### src/rtl/imem_boot_loader.sv
// rtl/imem_boot_loader.sv - boot sequencer: zero-fills instruction memory, loads a byte-serial image, releases the CPU
// Image: 16-bit big-endian word count N, then N big-endian 32-bit words.
module imem_boot_loader #(
   parameter int IMEM_DEPTH = 256,
   parameter int ADDR_W     = 8
) (
   input  logic              clk_i,
   input  logic              rst_i,
   input  logic              byte_valid_i,
   input  logic [7:0]        byte_i,
   output logic              byte_ready_o,
   output logic              imem_we_o,
   output logic [ADDR_W-1:0] imem_addr_o,
   output logic [31:0]       imem_data_o,
   output logic              start_o,
   output logic              busy_o,
   output logic              err_o,
   output logic [ADDR_W:0]   word_cnt_o
);
   typedef enum logic [2:0] {
      S_CLEAR,
      S_HDR_HI,
      S_HDR_LO,
      S_LOAD,
      S_RUN,
      S_ERR
   } state_t;

   localparam logic [ADDR_W:0] DEPTH_W  = (ADDR_W+1)'(IMEM_DEPTH);
   localparam logic [15:0]     DEPTH_16 = 16'(IMEM_DEPTH);

   state_t            r_state;
   state_t            w_nxt;
   logic [ADDR_W:0]   r_clr_addr;
   logic [15:0]       r_hdr;
   logic [23:0]       r_asm;
   logic [1:0]        r_bcnt;
   logic              r_pend;
   logic              r_ready;
   logic              r_we;
   logic [ADDR_W-1:0] r_addr;
   logic [31:0]       r_data;
   logic              r_start;
   logic              r_busy;
   logic              r_err;
   logic [ADDR_W:0]   r_wcnt;

   logic              w_acc;
   logic              w_wr;
   logic              w_last;
   logic              w_clr_wr;
   logic [15:0]       w_n_full;
   logic [15:0]       w_cnt_inc;

   always_comb begin
      w_nxt     = r_state;
      w_acc     = byte_valid_i && r_ready;
      w_wr      = 1'b0;
      w_last    = 1'b0;
      w_clr_wr  = 1'b0;
      w_n_full  = {r_hdr[15:8], byte_i};
      w_cnt_inc = 16'(r_wcnt) + 16'd1;
      case (r_state)
         S_CLEAR: begin
            // The counter runs one past the last address so the final zero write
            // lands before byte_ready_o rises.
            if (r_clr_addr == DEPTH_W) w_nxt = S_HDR_HI;
            else                       w_clr_wr = 1'b1;
         end
         S_HDR_HI: if (w_acc) w_nxt = S_HDR_LO;
         S_HDR_LO: begin
            if (w_acc) begin
               if (w_n_full == 16'd0)          w_nxt = S_RUN;
               else if (w_n_full > DEPTH_16)   w_nxt = S_ERR;
               else                            w_nxt = S_LOAD;
            end
         end
         S_LOAD: begin
            if (r_pend) begin
               w_nxt = S_RUN;
            end else if (w_acc && r_bcnt == 2'd3) begin
               w_wr   = 1'b1;
               w_last = (w_cnt_inc == r_hdr);
            end
         end
         default: ;
      endcase
   end

   always_ff @(posedge clk_i or posedge rst_i) begin
      if (rst_i) begin
         r_state    <= S_CLEAR;
         r_clr_addr <= '0;
         r_hdr      <= '0;
         r_asm      <= '0;
         r_bcnt     <= '0;
         r_pend     <= 1'b0;
         r_ready    <= 1'b0;
         r_we       <= 1'b0;
         r_addr     <= '0;
         r_data     <= '0;
         r_start    <= 1'b0;
         r_busy     <= 1'b0;
         r_err      <= 1'b0;
         r_wcnt     <= '0;
      end else begin
         r_state <= w_nxt;
         r_we    <= 1'b0;
         if (w_clr_wr) begin
            r_we       <= 1'b1;
            r_addr     <= r_clr_addr[ADDR_W-1:0];
            r_data     <= 32'd0;
            r_clr_addr <= r_clr_addr + (ADDR_W+1)'(1);
         end
         if (r_state == S_HDR_HI && w_acc) r_hdr[15:8] <= byte_i;
         if (r_state == S_HDR_LO && w_acc) r_hdr[7:0]  <= byte_i;
         if (r_state == S_LOAD && w_acc) begin
            r_asm  <= {r_asm[15:0], byte_i};
            r_bcnt <= r_bcnt + 2'd1;
         end
         if (w_wr) begin
            r_we   <= 1'b1;
            r_addr <= r_wcnt[ADDR_W-1:0];
            r_data <= {r_asm, byte_i};
            r_wcnt <= r_wcnt + (ADDR_W+1)'(1);
         end
         if (w_last) r_pend <= 1'b1;
         // Ready drops during the final write so trailing bytes are never taken.
         r_ready <= (w_nxt inside {S_HDR_HI, S_HDR_LO, S_LOAD}) && !w_last;
         r_busy  <= (w_nxt inside {S_CLEAR, S_HDR_HI, S_HDR_LO, S_LOAD});
         r_start <= (w_nxt == S_RUN);
         r_err   <= (w_nxt == S_ERR);
      end
   end

   assign byte_ready_o = r_ready;
   assign imem_we_o    = r_we;
   assign imem_addr_o  = r_addr;
   assign imem_data_o  = r_data;
   assign start_o      = r_start;
   assign busy_o       = r_busy;
   assign err_o        = r_err;
   assign word_cnt_o   = r_wcnt;

endmodule

### config.mk
export PLATFORM = ihp-sg13g2
export DESIGN_NAME = imem_boot_loader
export DESIGN_NICKNAME = d
export VERILOG_FILES = /design/src/rtl/imem_boot_loader.sv
export SDC_FILE = /design/constraint.sdc
export NUM_CORES = 1
export LEC_CHECK = 0
export BUFFER_PORTS_ARGS = -buffer_cell sg13g2_buf_2
export CAP_MARGIN = 0
export CORE_MARGIN = 30
export CORE_UTILIZATION = 40
export CTS_CLUSTER_SIZE = 5
export DETAILED_ROUTE_END_ITERATION = 12
export REMOVE_ABC_BUFFERS = 1
export SYNTH_ARGS = -nofsm -noshare
export SYNTH_HDL_FRONTEND = slang
export SYNTH_SLANG_ARGS = --single-unit
### constraint.sdc
create_clock -name clk_i -period 2.6 [get_ports clk_i]
set_input_delay 0.52 -clock clk_i [delete_from_list [all_inputs] [get_ports clk_i]]
set_output_delay 0.52 -clock clk_i [all_outputs]
set_load 0.02 [all_outputs]
==> results of run 1 <==
sequential cells by signal, indices dropped and copies added, names as in the netlist:
register,count
imem_we_o,1
r_clr_addr,9
r_state,3
r_pend,1
imem_data_o,32
r_hdr,16
byte_ready_o,1
imem_addr_o,8
word_cnt_o,9
err_o,1
busy_o,1
start_o,1
r_asm,24
r_bcnt,2
how the worst min path moves through the flow:
stage	start	end	slack, ns
floorplan	r_bcnt[1]	r_bcnt[1]	0.26
detailed placement	r_asm[21]	imem_data_o[29]	0.27
CTS	r_bcnt[1]	r_bcnt[1]	0.28
global placement	r_bcnt[1]	r_bcnt[1]	0.27
global route	r_bcnt[1]	r_bcnt[1]	0.29
finish	r_bcnt[1]	r_bcnt[1]	0.28
where the power goes:
part | switching [mW] | total, mW | internal [mW]
sequential | 0.189 | 2.95 | 2.76
clock | 0.459 | 1.38 | 0.924
combinational | 0.283 | 0.592 | 0.309
cells in the final DEF, fill, tap and decap left out, types with 6 or more instances in the layout:
cell type	instances
o21ai_1	39
buf_1	44
and2_1	6
mux2_1	53
inv_1	12
nand2_1	81
nor3_1	8
nand3_1	12
xnor2_1	24
a21oi_1	9
nor2_1	10
dfrbpq_1	109
buf_16	16
xor2_1	7
buf_2	67
cells by family after synthesis:
group | Yosys count | synth area share [%]
flip-flops | 109 | 59.2
AO/OA/AOI/OAI | 57 | 6.12
XOR/XNOR | 31 | 4.99
AND/OR/NAND/NOR | 145 | 13.6
buffers and inverters | 40 | 5.35
multiplexers | 53 | 10.7
final cells by class:
cell class | count | area, µm² | area share (%)
Inverter | 9 | 49.0 | 0.477
Timing Repair Buffer | 111 | 927 | 9.02
Sequential cell | 109 | 5340 | 52.0
Clock buffer | 17 | 749 | 7.29
Multi-Input combinational cell | 286 | 3190 | 31.1
Clock inverter | 3 | 16.3 | 0.159
layer usage:
layer	up-vias	global-route usage, %	routed length (µm)
Metal4	0	0.0392	188
Metal2	1478	11.7	8260
Metal1	1760	-	-
Metal3	35	7.95	7300
Metal5	-	0	0
==> reports/qor.txt, run 1 <==
Mapped Area: 9020 µm²
Die Wd: 210 µm
pin count of the biggest net entering global routing: 17
initial core utilization: 40.8%
Final setup viols: 0
Worst setup EP type: flop
library cells used by synthesis: 31
critical path's top delay family: buffers and inverters
via count: 3273
worst hold margin: 0.276 ns
Place WS: 0.611 ns
CP max stage delay: 0.27 ns
ANT cells: 0
vias in the first global route: 3573
max-fanout violation count: 1
post-route cell area: 10300 µm²
total setup buffers inserted after CTS: 0
max-slew violation count: 0
CTS H-Tree Depth: 4
Gate Count Post-Synth: 435
main area contributors after synthesis: dfrbpq_1 (59%), mux2_1 (11%), nand2_1 (6.5%)
WL/cell: 29.4 µm
dpl cell area: 9510 µm²
final core occ: 46.5%
CP endpoint: imem_addr_o[2]
Synth top area share: 59.2%
Yosys top cell by area: dfrbpq_1
#FFs+latches synth: 109
clock latency on the worst-skew pair: 0.29 ns
io pins: 65
post-route ant nets: 0
Ys Warns: 1
Post-DP HPWL: 12.1 mm
cts hold-fix bufs: 0
drt pass-1 iters: 4
cell types with the highest counts after synthesis: dfrbpq_1 (109), nand2_1 (81), mux2_1 (53), o21ai_1 (39), xnor2_1 (24)
violated checks: max-fanout violations
number of clock buffers inserted by TritonCTS: 17
All-Layer GR Usage: 4.83%
P_leak: 801 nW
TNS Setup: 0 ns
Starting DRT DRC Count: 135
die area: 44200 µm²
Setup CP Type: reg2reg
period utilisation layout: 66.4%
r2r setup slk: 0.87 ns
core area: 22100 µm²
most frequent CP cell: buf_1
Avg Inst Size Synth: 20.7 µm²
register area share after synthesis: 59.2%
RR Startpoint: r_state[1]
Area growth, synth to finish: 14.0%
filler instances: 1262
GP Congestion: 0.512
DRC viols: 0
final hold violation count: 0
Max IR drop VDD: 0.00465 V
PortBufs: 64
f_max: 580 MHz
Crit path required time: 2.78 ns
ys flop type: dfrbpq_1
initial antenna violation count: 0
fraction of layout cells with a size suffix above 1: 16.1%
critical path startpoint: r_state[1]
Max stage delay cell, worst path: nor3_2
Worst Hold Class: reg2reg
MaxCap Viol Count: 0
WP depth: 7
grt total ovfl: 0
most frequent cell after synthesis: dfrbpq_1
CTS tree: built
CP cell instances: buf_1 > nor3_2 > and2_1 > buf_1 > buf_1 > mux2_1 > mux2_1
CP max FO: 8
TritonCTS sink count: 109
crit path buf inv count: 3
Slew @ Worst Pin: 0.667 ns
Vias/cell: 6.12
Rows: 39
final net count: 545
arrival time worst endpoint: 1.90 ns
global-route wire length before repair: 24.6 mm
status: finished with violations
tap cell count: 0
Bufs on Longest Clock Path: 2
CP Launch Type: flop
chip height: 210 µm
Clock transition at path regs: 0.03 ns
skew final: 0.00499 ns
CTS root buf: buf_8
PD cells: 480 nW/µm²
Setup WS post-layout: 0.874 ns
minimum clock period: 1.73 ns
placed cell count: 515
Slew HR: 73.4%
worst r2r path cells: 7
hold path depth: 1
Final Non-Filler Cells: 535
worst reg2reg endpoint: imem_addr_o[2]
cts repair resizes: 0
RSZ-0062 raised after global routing: false
overall power: 4.93 mW
Routed WL: 15.7 mm
Note: power is estimated with default switching activity, not from simulation.
==> run 2, diff against run 1 <==
==> constraint.sdc (replaced) <==
create_clock -name clk_i -period 1.4 [get_ports clk_i]
set_input_delay 0.28 -clock clk_i [delete_from_list [all_inputs] [get_ports clk_i]]
set_output_delay 0.28 -clock clk_i [all_outputs]
set_load 0.02 [all_outputs]
==> reports/qor.txt, run 2 (synthesized netlist as in run 1, its figures left out) <==
status: finished with violations
violated checks: max-fanout violations
CP cell instances: nor3_2 > and4_1 > and4_2 > nand3_1 > xnor2_1
commonest non-fill, non-tap cell in the layout: dfrbpq_1
commonest non-fill, non-tap cells in the layout: dfrbpq_1 (109), nand2_1 (81), buf_2 (76)
io pins: 65
DRC viols: 0
Setup WS post-layout: 0.0959 ns
min-delay src: byte_i[7]
RSZ-0062 raised after global routing: false
number of clock buffers inserted by TritonCTS: 17
PD cells: 873 nW/µm²
Place WS: 0.0106 ns
CP Launch Type: flop
skew final: 0.00890 ns
switching power total: 1.77 mW
final core occ: 47.9%
sequential share of power: 59.2%
Vias/cell: 6.21
overall power: 9.24 mW
Comb pwr share: 12.7%
P_leak: 788 nW
Area growth, synth to finish: 17.4%
Post-DP HPWL: 12.7 mm
clock latency on the worst-skew pair: 0.30 ns
chip height: 210 µm
max-slew violation count: 0
worst reg2reg endpoint: r_clr_addr[8]
final hold violation count: 0
minimum clock period: 1.30 ns
f_max: 767 MHz
Metal3 Use GR: 8.42%
PortBufs: 64
hold path depth: 3
Hold Crit Endpoint: imem_data_o[7]
Metal4 GRT Util: 0.216%
RR Startpoint: r_state[2]
initial core utilization: 40.8%
clock share of power: 28.1%
Rows: 39
Max IR drop VDD: 0.00826 V
Slew HR: 89.6%
fraction of layout cells with a size suffix above 1: 18.9%
grt total ovfl: 0
Worst Hold Class: in2reg
arrival time worst endpoint: 1.48 ns
tap cell count: 0
die area: 44200 µm²
placed cell count: 537
final net count: 567
worst r2r path cells: 5
TritonCTS sink count: 109
Final Non-Filler Cells: 557
Starting DRT DRC Count: 151
vias in the first global route: 3699
Max stage delay cell, worst path: and4_1
WL/cell: 29.6 µm
Worst setup EP type: flop
Most Used Layer, Global Route: Metal2
period utilisation layout: 93.2%
Sw Share: 19.2%
Setup CP Type: reg2reg
core area: 22100 µm²
global-route wire length before repair: 25.3 mm
P_int: 7.46 mW
CP max FO: 7
r2r setup slk: 0.1 ns
CP max stage delay: 0.28 ns
max reg flops: 32
Die Wd: 210 µm
All-Layer GR Usage: 4.98%
Metal2 GRT Util: 11.6%
cts hold-fix bufs: 0
pin count of the biggest net entering global routing: 17
CTS tree: built
initial antenna violation count: 0
Final setup viols: 0
Crit path required time: 1.58 ns
via count: 3461
Clock transition at path regs: 0.03 ns
ANT cells: 0
Slew @ Worst Pin: 0.261 ns
max-fanout violation count: 1
GP Congestion: 0.508
MaxCap Viol Count: 0
CTS root buf: buf_8
Routed WL: 16.5 mm
post-route ant nets: 0
CTS H-Tree Depth: 4
Bufs on Longest Clock Path: 2
drt pass-1 iters: 4
==> run 2: cell types whose count changed in the layout (fill, tap and decap cells not counted) <==
cell / delta
and2_1: -1
buf_1: +4
buf_2: +9
buf_4: +2
and2_2: +1
buf_8: +7
==> run 2: cell type report <==
cell class | count | area [µm²]
Clock buffer | 17 | 749
Clock inverter | 3 | 16.3
Fill cell | 1248 | 11500
Inverter | 9 | 49.0
Multi-Input combinational cell | 286 | 3200
Sequential cell | 109 | 5340
Timing Repair Buffer | 133 | 1230
==> run 2: power by group through the flow <==
stage	Sequential, mW	Combinational, mW	Clock, mW
2_1_floorplan	5.52	0.719	0
3_3_place_gp	5.50	1.14	0
3_5_place_dp	5.51	1.17	0
4_1_cts	5.47	1.19	2.63
5_1_grt	5.53	1.29	2.74
6_report	5.47	1.17	2.59
==> run 2: critical path, delay by kind of cell (launching register included) <==
family,cells,cell delay (ns)
simple gates,4,0.86
flops,1,0.23
xor+xnor,1,0.10
==> run 2: routing by layer <==
layer | share of wire [%] | wire [µm]
Metal5 | 0 | 0
Metal4 | 2.1 | 345
Metal2 | 52 | 8540
Metal3 | 46 | 7610
==> run 2: worst max path at each step <==
stage          cells past startpoint     startpoint  slack, ns        endpoint
6_report                           5     r_state[2]        0.1   r_clr_addr[8]
3_5_place_dp                       7      byte_i[5]       0.01         start_o
3_3_place_gp                       8      byte_i[0]       0.02         start_o
2_1_floorplan                      4   byte_valid_i      -1.14          r_pend
5_1_grt                            5  word_cnt_o[3]       0.01          r_pend
4_1_cts                            6     r_state[0]       0.10  imem_data_o[9]
==> run 2: what timing repair did <==
action,CTS,global route
hold endpoints to repair,0,0
resized for setup,0,1
setup endpoints to repair,0,1
setup buffers,0,0
==> run 2: metrics by stage <==
stage | cell area, µm² | TNS [ns] | hold slack, ns
after floorplan | 8580 | -148.16 | 0.260
after global placement | 9810 | 0 | 0.272
after detailed placement | 9810 | 0 | 0.275
after CTS | 10600 | 0 | 0.179
after global routing | 10600 | 0 | 0.197
final | 10600 | 0 | 0.193
